**config.mk**
```make
export PLATFORM = asap7
export DESIGN_NAME = seg_scan_ctrl
export DESIGN_NICKNAME = d
export VERILOG_FILES = /design/src/rtl/seg_scan_ctrl.sv
export SDC_FILE = /design/constraint.sdc
export NUM_CORES = 1
export LEC_CHECK = 0
export BUFFER_PORTS_ARGS = -buffer_cell BUFx2_ASAP7_75t_R
export CORE_MARGIN = 1
export CORE_UTILIZATION = 50
export CORNER = BC
export CTS_CLUSTER_DIAMETER = 40
export DETAILED_ROUTE_END_ITERATION = 10
export GPL_ROUTABILITY_DRIVEN = 0
export PLACE_DENSITY = 0.67
export SYNTH_ARGS = -nofsm -noshare
export SYNTH_HDL_FRONTEND = slang
export SYNTH_SLANG_ARGS = --single-unit
```
**constraint.sdc**
```tcl
# times in ps, capacitances in fF
create_clock -name clk -period 431 [get_ports clk]
set_clock_uncertainty 20 [all_clocks]
set_input_delay 43.1 -clock clk [delete_from_list [all_inputs] [get_ports clk]]
set_output_delay 43.1 -clock clk [all_outputs]
set_load 10 [all_outputs]
```
**src/rtl/seg_scan_ctrl.sv**
```systemverilog
`default_nettype none
// +--------------------------------------------------------------------------+
// | Module   : seg_scan_ctrl                                                 |
// | Brief    : Multiplexed BCD 7-segment scan controller with frame-aligned  |
// |            commit of written digit values. Define SEG_LZ_BLANK_EN to     |
// |            enable leading-zero blanking.                                 |
// | Revision : 1.0 - initial release                                         |
// +--------------------------------------------------------------------------+
module seg_scan_ctrl #(
  parameter int NUM_DIGITS   = 4,
  parameter int PRESCALE     = 1000,
  parameter int BLANK_CYCLES = 16
) (
  input  logic                          clk,
  input  logic                          rst_n,
  input  logic                          ena,
  input  logic                          wr_valid,
  output logic                          wr_ready,
  input  logic [$clog2(NUM_DIGITS)-1:0] wr_addr,
  input  logic [3:0]                    wr_data,
  output logic [6:0]                    seg,
  output logic [NUM_DIGITS-1:0]         dig_en,
  output logic                          frame_tick
);

  localparam int c_addr_w = $clog2(NUM_DIGITS);
  localparam int c_cnt_w  = $clog2(PRESCALE);
  localparam logic [c_cnt_w-1:0]    c_cnt_max = c_cnt_w'(PRESCALE - 1);
  localparam logic [c_cnt_w-1:0]    c_blank   = c_cnt_w'(BLANK_CYCLES);
  localparam logic [c_addr_w-1:0]   c_idx_max = c_addr_w'(NUM_DIGITS - 1);
  localparam logic [NUM_DIGITS-1:0] c_one     = {{(NUM_DIGITS-1){1'b0}}, 1'b1};

  typedef enum logic [1:0] {
    ST_IDLE  = 2'd0,
    ST_BLANK = 2'd1,
    ST_SHOW  = 2'd2
  } state_t;

  state_t                      r_state, w_state_nxt;
  logic [c_cnt_w-1:0]          r_cnt, w_cnt_nxt;
  logic [c_addr_w-1:0]         r_idx, w_idx_nxt;
  logic [NUM_DIGITS-1:0][3:0]  r_shadow, r_disp;
  logic                        r_dirty;
  logic [6:0]                  r_seg, w_seg;
  logic [NUM_DIGITS-1:0]       r_dig_en;
  logic                        r_frame_tick;
  logic                        w_frame_end, w_commit, w_wr_hit;

  function automatic logic [6:0] f_decode(input logic [3:0] v);
    case (v)
      4'd0:    f_decode = 7'h7E;
      4'd1:    f_decode = 7'h30;
      4'd2:    f_decode = 7'h6D;
      4'd3:    f_decode = 7'h79;
      4'd4:    f_decode = 7'h33;
      4'd5:    f_decode = 7'h5B;
      4'd6:    f_decode = 7'h5F;
      4'd7:    f_decode = 7'h70;
      4'd8:    f_decode = 7'h7F;
      4'd9:    f_decode = 7'h7B;
      default: f_decode = 7'h00;
    endcase
  endfunction

  always_ff @(posedge clk or negedge rst_n) begin
    if (!rst_n) begin
      r_state <= ST_IDLE;
      r_cnt   <= '0;
      r_idx   <= '0;
    end else begin
      r_state <= w_state_nxt;
      r_cnt   <= w_cnt_nxt;
      r_idx   <= w_idx_nxt;
    end
  end

  always_comb begin
    w_state_nxt = r_state;
    w_cnt_nxt   = r_cnt;
    w_idx_nxt   = r_idx;
    if (!ena || r_state == ST_IDLE) begin
      // Scan always (re)starts from digit 0 at the top of a blank slot.
      w_state_nxt = ena ? ST_BLANK : ST_IDLE;
      w_cnt_nxt   = '0;
      w_idx_nxt   = '0;
    end else begin
      if (r_cnt == c_cnt_max) begin
        w_cnt_nxt = '0;
        w_idx_nxt = (r_idx == c_idx_max) ? '0 : r_idx + 1'b1;
      end else begin
        w_cnt_nxt = r_cnt + 1'b1;
      end
      w_state_nxt = (w_cnt_nxt < c_blank) ? ST_BLANK : ST_SHOW;
    end
  end

  assign w_frame_end = (r_state != ST_IDLE) && (r_cnt == c_cnt_max) && (r_idx == c_idx_max);
  assign w_commit    = r_dirty && ((r_state == ST_IDLE) || w_frame_end);
  assign wr_ready    = ~w_commit;
  assign w_wr_hit    = wr_valid && wr_ready && (int'(wr_addr) < NUM_DIGITS);

  // Writes land in the shadow bank; the display bank only changes on commit.
  always_ff @(posedge clk or negedge rst_n) begin
    if (!rst_n) begin
      r_shadow <= '1;
      r_disp   <= '1;
      r_dirty  <= 1'b0;
    end else if (w_commit) begin
      r_disp  <= r_shadow;
      r_dirty <= 1'b0;
    end else if (w_wr_hit) begin
      r_shadow[wr_addr] <= wr_data;
      r_dirty           <= 1'b1;
    end
  end

`ifdef SEG_LZ_BLANK_EN
  logic [NUM_DIGITS-1:0] w_zero, w_lz;

  for (genvar i = 0; i < NUM_DIGITS; i++) begin : g_zero
    assign w_zero[i] = (r_disp[i] == 4'd0);
  end

  // A digit is suppressed when it and every more significant digit is zero.
  assign w_lz[0] = 1'b0;
  for (genvar i = 1; i < NUM_DIGITS; i++) begin : g_lz
    assign w_lz[i] = &w_zero[NUM_DIGITS-1:i];
  end

  assign w_seg = w_lz[r_idx] ? 7'h00 : f_decode(r_disp[r_idx]);
`else
  assign w_seg = f_decode(r_disp[r_idx]);
`endif

  always_ff @(posedge clk or negedge rst_n) begin
    if (!rst_n) begin
      r_seg        <= '0;
      r_dig_en     <= '0;
      r_frame_tick <= 1'b0;
    end else begin
      if (ena && r_state == ST_SHOW) begin
        r_seg    <= w_seg;
        r_dig_en <= c_one << r_idx;
      end else begin
        r_seg    <= '0;
        r_dig_en <= '0;
      end
      r_frame_tick <= ena && w_frame_end;
    end
  end

  assign seg        = r_seg;
  assign dig_en     = r_dig_en;
  assign frame_tick = r_frame_tick;

endmodule
`default_nettype wire

```
==> run metrics, run 1 <==
status=completed; die area=128 um^2; WL/cell=1.45 um; total leakage power=22.9 nW; via/cell ratio=5.96; Adder-Cell Fraction of Synth Area=0%; CTS clk-pin slew, worst paths=22 ps; CTS tree=built; Final Max Slew Viols=0; Cell Area, Placed=48.7 um^2; post-route ant nets=0; Area contributors post-synth=DFFASRHQNx1, OA21x2, NAND2x1, AND3x1, INVx1; CTS Buffer Depth=2; Simple-Gate Fraction of Synth Area=21.1%; DPL Wire Length=481 um; First-pass DRT Iterations=3; Seq cells post-synth=59; peak supply drop=0.00206 V; Worst setup SP type=flip-flop; IO Port Bufs=22; final WL=653 um; Hold EP=r_shadow[8]; HP Start=wr_data[0]; CTS Hold Buffers Added=3; Compound-Gate Fraction of Synth Area=17.9%; Worst-Skew Late Latency=44 ps; setup repair bufs after CTS=0; Tmin final=373 ps; Syn. warnings=1; power density over the cells=9670 nW/um^2; placed insts=431; register area share after synthesis=51.5%; Die W=11.3 um; Worst Hold Slack=3.35 ps; Peak Freq=2.68 GHz; post-route design area=50.4 um^2; Worst Max-Slew Pin Slew=248 ps; DRC=0; Starting Density=51.0%; Hold Vio Cnt, Final=0; grt total ovfl=0; hold-critical path depth=3; num rows=34; worst rel slew slack=22.4%; fin crit share=86.5%; die height=11.3 um; final setup vio count=0; post-CTS resize count=0; register-to-register setup slack=126 ps; Ant. Diodes=0; # Max-Cap Violations=0; Hold/Removal Path Class=primary input to flip-flop; largest net degree at the start of global routing=60; Synth area leader=DFFASRHQNx1; Reg-to-Reg Start=r_cnt[0]; clock sink count=59; Via Count=2,675; area share of xor/xnor cells in the synthesized design=2.21%; RSZ-0062 raised after global routing=no; Worst R2R Path Depth=7; Root Buffer=BUFx2; all-layer global routing usage=6.83%; Post-Syn Area=43.5 um^2; largest family of logic cells by synthesized area=simple AND/OR/NAND/NOR gates; first-pass GRT wire length=1100 um; cells after synthesis=292; vias in the first global route=2,401; worst-path fanout max=36; Top Ports=23; TritonCTS Buffers=9; CP Capture Type=primary output; Post-Synthesis Mean Instance Area=0.149 um^2; setup TNS=0 ps; Reg-to-Reg End=r_shadow[6]; Synth top area share=51.5%; non-filler instance count after layout=449; critical path arrival=310 ps; area grow syn2layout=15.9%; H-tree depth=3; critical path type=flip-flop to primary output; layout cell share with drive strength beyond 1=31.0%; Layout Nets=387; Worst Path Required=368 ps; 1st-iter DRT viols=94; core area=85.3 um^2; library cells used by synthesis=30
## critical path, stage by stage (launching register included)
cell and delay (ps):
DFFASRHQNx1 59, OR5x1 49, OR5x1 36, AOI21x1 10, BUFx3 30, INVx4 32
BUFx2 38
## worst max path at each step
stage | endpoint | cells past startpoint | start
CTS | wr_ready | 6 | r_cnt[0]
global route | wr_ready | 6 | r_cnt[0]
finish | wr_ready | 6 | r_cnt[0]
global placement | wr_ready | 6 | r_cnt[0]
detailed placement | wr_ready | 6 | r_cnt[0]
floorplan | wr_ready | 5 | r_cnt[0]
## placed cells by master (no fill, tap or decap), drive strengths merged
cell | synthesis | routed
AND5 | 1 | 1
OR4 | 5 | 5
AO211 | 3 | 3
NAND2 | 31 | 31
AND2 | 10 | 10
OAI22 | 2 | 2
OR2 | 7 | 7
OR5 | 2 | 2
NOR2 | 7 | 7
XNOR2 | 3 | 3
OA211 | 11 | 11
AOI21 | 5 | 5
OA21 | 25 | 25
DFFASRHQN | 59 | 59
OAI21 | 3 | 3
OR3 | 12 | 12
AOI211 | 2 | 2
AO22 | 1 | 1
TIEHI | 1 | 59
XOR2 | 3 | 3
AO21 | 16 | 16
BUF | 11 | 41
INV | 46 | 47
AND3 | 26 | 26
## registers in the layout (all words and copies together), names as in the netlist
| register | flops |
|---|---|
| frame_tick | 1 |
| seg | 7 |
| r_shadow | 16 |
| r_state | 2 |
| r_disp | 16 |
| dig_en | 4 |
| r_dirty | 1 |
| r_idx | 2 |
| r_cnt | 10 |
## cell families after synthesis
logic type,count (synthesis)
AOI/OAI and AO/OA,68
and+or+nand+nor,101
xor gates and xnor gates,6
other,1
buffers and inverters,57
DFF,59
## Yosys cell counts
master       instances
AND2x2              10
AND3x1              26
AND5x1               1
AO211x2              3
AO21x1               6
AO21x2              10
AO22x1               1
AOI211x1             2
AOI21x1              5
BUFx12f              1
BUFx2                8
BUFx3                1
BUFx6f               1
DFFASRHQNx1         59
INVx1               45
INVx4                1
NAND2x1             28
NAND2x2              3
NOR2x1               7
OA211x2             11
OA21x2              25
OAI21x1              3
OAI22x1              2
OR2x2                7
OR3x1               12
OR4x1                5
OR5x1                2
TIEHIx1              1
XNOR2x2              3
XOR2x2               3
## power breakdown
| group | switching [mW] | internal [mW] | total (mW) |
|---|---|---|---|
| clock | 0.0701 | 0.0708 | 0.141 |
| sequential | 0.0184 | 0.193 | 0.212 |
| combinational | 0.0685 | 0.0657 | 0.134 |
## through the flow
stage / util (%) / total power, mW / setup slack [ps]
2_1_floorplan: - / 0.336 / 157
3_3_place_gp: 57.1 / 0.349 / 117
3_5_place_dp: 57.1 / 0.351 / 115
4_1_cts: 59.1 / 0.490 / 64.2
5_1_grt: 59.1 / 0.504 / 51.0
6_report: 59.1 / 0.487 / 58.1
## per-layer routing
layer	wire length (um)	vias up	share of wire, %	track usage [%]
M4	51	15	7.8	2.47
M5	14	0	2.1	2.23
M1	-	1075	-	-
M3	330	104	51	13.3
M6	0	0	0	0
M7	0	-	0	0
M2	256	1481	39	15.6
## final cells by class
class | instances | area, um^2
Clock inverter | 1 | 0.0729
Timing Repair Buffer | 27 | 2.00
Fill cell | 480 | 34.9
Sequential cell | 59 | 22.4
Tap cell | 68 | 1.98
Inverter | 46 | 2.06
Multi-Input combinational cell | 175 | 17.9
Tie cell | 59 | 2.58
Clock buffer | 14 | 1.39
Power figures use the tool's default switching activity.
==> inputs of run 2 (changes only) <==
==> constraint.sdc (replaced) <==
# times in ps, capacitances in fF
create_clock -name clk -period 478 [get_ports clk]
set_clock_uncertainty 20 [all_clocks]
set_input_delay 47.8 -clock clk [delete_from_list [all_inputs] [get_ports clk]]
set_output_delay 47.8 -clock clk [all_outputs]
set_load 10 [all_outputs]
==> run metrics, run 2 (synthesis gave the netlist of run 1 again) <==
grt total ovfl=0 (unchanged); clock sink count=59 (unchanged); largest net degree at the start of global routing=60 (unchanged); fin crit share=79.7%; Root Buffer=BUFx2; CTS Buffer Depth=2 (unchanged); worst-path fanout max=36 (unchanged); Hold Vio Cnt, Final=0 (unchanged); num rows=34 (unchanged); CP cell instances=OR5x1 > OR5x1 > AOI21x1 > BUFx3 > INVx4 > BUFx2; CP Capture Type=primary output; internal power=0.312 mW (-5.3%); Ant. Diodes=0 (unchanged); total leakage power=23.2 nW (+1.3%); Worst setup SP type=flip-flop; WL/cell=1.43 um (-1.4%); DPL Wire Length=477 um (-0.83%); 1st-iter DRT viols=136 (+45%); PnR worst setup slack=97.2 ps (+39.0 ps); first-pass GRT wire length=1060 um (-3.3%); First-pass DRT Iterations=4 (+1); Worst Hold Slack=8.33 ps (+4.98 ps); CTS tree=built; setup repair bufs after CTS=0 (unchanged); post-CTS resize count=0 (unchanged); Tmin final=381 ps; peak supply drop=0.00240 V (+17%); pre-CTS setup slack=158 ps (+42.3 ps); via/cell ratio=5.87 (-1.4%); DRC=0 (unchanged); Starting Density=51.0% (unchanged); Die W=11.3 um (unchanged); area grow syn2layout=16.4%; H-tree depth=3 (unchanged); Worst Max-Slew Pin Slew=229 ps (-19.2 ps); core area=85.3 um^2 (unchanged); IO Port Bufs=22 (unchanged); CTS clk-pin slew, worst paths=22 ps (about the same); Switching Power=0.145 mW (-7.6%); worst rel slew slack=28.4% (+6.0 points); Worst Path Required=410 ps (+42 ps); CP peak stage delay=59 ps (about the same); vias in the first global route=2,385 (-0.67%); Regs by FF count=r_disp x16, r_shadow x16, r_cnt x10; final setup vio count=0 (unchanged); Hold/Removal Path Class=primary input to flip-flop; Via Count=2,637 (-1.4%); critical path arrival=313 ps (+3 ps); # Max-Cap Violations=0 (unchanged); critical path's slowest cell=DFFASRHQNx1; post-route design area=50.6 um^2 (+0.49%); setup TNS=0 ps (unchanged); RSZ-0062 raised after global routing=no; Peak Freq=2.63 GHz; Most Frequent Cell on Critical Path=OR5x1; all-layer global routing usage=6.60% (-0.23 points); TritonCTS Buffers=9 (unchanged); die height=11.3 um (unchanged); clock group share of total power=31.9% (+3.0 points); share of power burned in registers=41.8% (-1.7 points); final WL=644 um (-1.4%); status=completed; critical path type=flip-flop to primary output; Fill cells=472 (-1.7%); Final Max Slew Viols=0 (unchanged); die area=128 um^2 (unchanged); Worst-Skew Late Latency=45 ps (about the same); Switching Share=31.7% (-0.52 points); power density over the cells=9040 nW/um^2 (-6.5%); post-route ant nets=0 (unchanged); Top Ports=23 (unchanged); Layout Nets=387 (unchanged); commonest cells after routing, fill and taps aside=DFFASRHQNx1, TIEHIx1, INVx1; layout cell share with drive strength beyond 1=31.0% (unchanged); Cell Area, Placed=48.7 um^2 (unchanged); Logic pwr share=26.3% (-1.2 points)
==> run 2: cell count changes in the layout (fill, tap and decap cells not counted), sizes merged <==
cell | before | now
BUF | 41 | 40
INV | 47 | 48
==> run 2: timing repair <==
item / CTS / global route
endpoints found under the setup margin: 0 / 0
hold buffers: 3 / 0
endpoints found under the hold margin: 6 / 0
==> run 2: critical path: cells and delay by family, from the launching register on <==
kind                   cells  cell delay [ps]
AND/OR/NAND/NOR            2               84
buffers and inverters      3               99
AO/OA/AOI/OAI              1               10
flip-flops                 1               59
==> run 2: worst paths after layout <==
check / startpoint / end / slack (ps) / depth (start not counted)
max: r_cnt[0] / wr_ready / 97 / 6
min: ena / r_cnt[0] / 8 / 3
max reg2reg: r_cnt[0] / r_shadow[9] / 173 / 7
min reg2reg: r_dirty / r_dirty / 21 / 1
max in group asynchronous: rst_n / r_disp[4] / 324 / 1
min in group asynchronous: rst_n / seg[2] / 30 / 1
==> run 2: final cells by class <==
type | instances | area, um^2 | area share, %
clock buffer | 13 | 1.53 | 3.03
clock inverter | 2 | 0.175 | 0.346
inverter | 46 | 2.06 | 4.06
multi-input combinational | 175 | 17.9 | 35.4
sequential | 59 | 22.4 | 44.2
tap | 68 | 1.98 | 3.92
tie | 59 | 2.58 | 5.10
timing repair buffer | 27 | 2.00 | 3.95
==> run 2: metrics by stage <==
stage                     util, %  cells  power [mW]
after global placement       57.1    431       0.315
final                        59.4    449       0.458
after CTS                    59.4    449       0.460
after global routing         59.4    449       0.471
after detailed placement     57.1    431       0.316
after floorplan                 -    350       0.303
==> run 2: power groups by stage <==
stage	sequential, mW	combinational (mW)	clock, mW
2_1_floorplan	0.193	0.110	0
3_3_place_gp	0.196	0.119	0
3_5_place_dp	0.196	0.120	0
4_1_cts	0.192	0.120	0.148
5_1_grt	0.193	0.127	0.152
6_report	0.191	0.120	0.146
==> run 2: metal layers <==
metal,wire [um],track usage (%),vias to the layer above
M6,0,0,0
M3,329,13.4,85
M5,17,2.83,0
M2,246,14.1,1463
M1,-,-,1075
M7,0,0,-
M4,50,2.15,14
==> inputs of run 3 (changes only) <==
--- a/config.mk
+++ b/config.mk
@@ -5,6 +5,7 @@
 export SDC_FILE = /design/constraint.sdc
 export NUM_CORES = 1
 export LEC_CHECK = 0
+export ABC_AREA = 1
 export BUFFER_PORTS_ARGS = -buffer_cell BUFx2_ASAP7_75t_R
 export CORE_MARGIN = 1
 export CORE_UTILIZATION = 50
@@ -12,7 +13,7 @@
 export CTS_CLUSTER_DIAMETER = 40
 export DETAILED_ROUTE_END_ITERATION = 10
 export GPL_ROUTABILITY_DRIVEN = 0
-export PLACE_DENSITY = 0.67
+export PLACE_DENSITY = 0.69
 export SYNTH_ARGS = -nofsm -noshare
 export SYNTH_HDL_FRONTEND = slang
 export SYNTH_SLANG_ARGS = --single-unit
==> constraint.sdc (replaced) <==
# times in ps, capacitances in fF
create_clock -name clk -period 305 [get_ports clk]
set_clock_uncertainty 20 [all_clocks]
set_input_delay 30.5 -clock clk [delete_from_list [all_inputs] [get_ports clk]]
set_output_delay 30.5 -clock clk [all_outputs]
set_load 10 [all_outputs]
==> run metrics, run 3 <==
register area share after synthesis=45.3% (-6.1 points); Root Buffer=BUFx2; critical path type=flip-flop to primary output; num rows=36 (+5.9%); post-route ant nets=0 (unchanged); TritonCTS Buffers=9 (unchanged); Worst Max-Slew Pin Slew=70.9 ps (-158 ps); DPL Wire Length=560 um (+18%); Tmin final=286 ps; commonest non-fill, non-tap cell in the layout=INVx1; Final Max Slew Viols=0 (unchanged); area grow syn2layout=17.1%; CTS tree=built; final setup vio count=0 (unchanged); CTS Buffer Depth=2 (unchanged); Synth top area share=45.3% (-6.1 points); Ant. Diodes=0 (unchanged); cells after synthesis=347 (+19%); DRC=0 (unchanged); Area contributors post-synth=DFFASRHQNx1, NOR2x1, NAND3x1, INVx1, OAI21x1; Top Ports=23 (unchanged); library cells used by synthesis=25 (-17%); power density over the cells=13,300 nW/um^2 (+47%); Via Count=2,900 (+10%); vias in the first global route=2,717 (+14%); pre-CTS setup slack=56.9 ps (-101 ps); total leakage power=26.0 nW (+12%); Hold/Removal Path Class=primary input to flip-flop; Post-Syn Area=49.3 um^2 (+14%); Regs by FF count=r_disp x16, r_shadow x16, r_cnt x10; first-pass GRT wire length=1240 um (+17%); hold-critical path depth=4 (+1); Post-synth ARST share=100% (unchanged); WL/cell=1.37 um (-4.2%); peak supply drop=0.00321 V (+34%); worst-path fanout max=9 (-75%); final WL=723 um (+12%); die area=142 um^2 (+11%); Layout Nets=460 (+19%); H-tree depth=3 (unchanged); dominant synthesized flop cell=DFFASRHQNx1; top-count cell post-synth=INVx1; RSZ-0062 raised after global routing=no; fin crit share=93.7%; clock sink count=59 (unchanged); First-pass DRT Iterations=3 (-1); layout cell share with drive strength beyond 1=24.4% (-6.5 points); status=completed; synth cell count leaders=INVx1, DFFASRHQNx1, NOR2x1; worst rel slew slack=77.8% (+49 points); largest net degree at the start of global routing=27 (-55%); Worst setup SP type=flip-flop; via/cell ratio=5.51 (-6.1%); # Max-Cap Violations=0 (unchanged); critical path arrival=235 ps (-78 ps); Peak Freq=3.50 GHz; IO Port Bufs=22 (unchanged); Syn. warnings=1 (unchanged); Seq cells post-synth=59 (unchanged); Post-Synthesis Mean Instance Area=0.142 um^2 (-4.5%); 1st-iter DRT viols=33 (-76%); Worst Path Required=255 ps (-156 ps); all-layer global routing usage=6.94% (+0.34 points); PnR worst setup slack=19.1 ps (-78.1 ps); CTS clk-pin slew, worst paths=22 ps (about the same); CP Capture Type=primary output; Hold Vio Cnt, Final=0 (unchanged); Worst-Skew Late Latency=44 ps (about the same); core area=96.1 um^2 (+13%); Fill cells=531 (+13%); grt total ovfl=0 (unchanged); Die W=11.9 um (+5.4%); setup TNS=0 ps (unchanged); Synth area leader=DFFASRHQNx1; commonest cells after routing, fill and taps aside=INVx1, DFFASRHQNx1, TIEHIx1; Worst R2R Path Depth=9 (+2); die height=11.9 um (+5.4%); Starting Density=51.4% (+0.39 points)
==> run 3: cell types whose count changed after synthesis, sizes merged, moves of 6 or more <==
cell,change
INV,+28
NOR2,+41
OR2,-7
AOI22,+6
AND3,-20
OA211,-11
NAND3,+22
OAI21,+23
OR3,-12
OA21,-24
AND2,+7
NAND2,+9
==> run 3: kinds of logic (layout without fill, tap and decap cells) <==
family	count (synthesis)	after routing	synth area share (%)
AO/OA/AOI/OAI	64	64	14.6
XOR/XNOR	2	2	0.650
buffers and inverters	85	134	9.54
other	1	59	0.0887
AND/OR/NAND/NOR	136	136	29.8
flip-flops	59	59	45.3
==> run 3: layout make-up <==
type,count,area [um^2],area share [%]
Sequential cell,59,22.4,38.7
Multi-Input combinational cell,202,22.2,38.5
Timing Repair Buffer,45,3.54,6.13
Inverter,74,3.25,5.63
Tie cell,59,2.58,4.47
Tap cell,72,2.10,3.63
Clock buffer,15,1.72,2.98
==> run 3: worst paths after layout <==
| kind | to | slack [ps] | from |
|---|---|---|---|
| max | wr_ready | 19 | r_cnt[0] |
| min | r_shadow[11] | 2 | wr_data[3] |
| max in group asynchronous | r_disp[13] | 199 | rst_n |
| max reg2reg | r_shadow[7] | 57 | r_cnt[0] |
| min in group asynchronous | r_shadow[2] | 4 | rst_n |
| min reg2reg | r_disp[11] | 29 | r_shadow[11] |
==> run 3: stage by stage <==
stage	power (mW)	util (%)	area, um^2	std cells	hold WS (ps)
after floorplan	0.516	-	51.9	405	-15.3
after global placement	0.532	56.9	54.7	493	27.3
after detailed placement	0.534	56.9	54.7	493	27.8
after CTS	0.766	59.7	57.3	521	1.00
after global routing	0.792	60.2	57.8	526	0.481
final	0.767	60.2	57.8	526	2.37
==> run 3: worst max-delay path, stage by stage (launching register included) <==
cell         delay (ps)
DFFASRHQNx1          55
NOR2x2               23
NAND2x2              18
NOR2x2               12
NAND2x2              13
OAI21x1              13
NAND2x2              21
BUFx2                31
==> run 3: power breakdown <==
part / switching, mW / leakage (nW) / internal, mW
logic: 0.145 / 18.3 / 0.0932
registers: 0.0235 / 6.32 / 0.273
clock network: 0.102 / 1.35 / 0.131
total: 0.270 / 26.0 / 0.497
==> run 3: timing repair <==
item	CTS	global route
setup buffers	0	5
hold buffers	13	0
resized for setup	0	0
hold endpoints to repair	39	0
endpoints found under the setup margin	0	1
==> run 3: metal layers <==
metal	wire length, um	up-vias	GRT usage [%]
M1	-	1206	-
M2	274	1551	15.2
M3	373	125	14.5
M4	56	18	1.96
M5	18	0	2.32
M6	0	0	0
M7	0	-	0
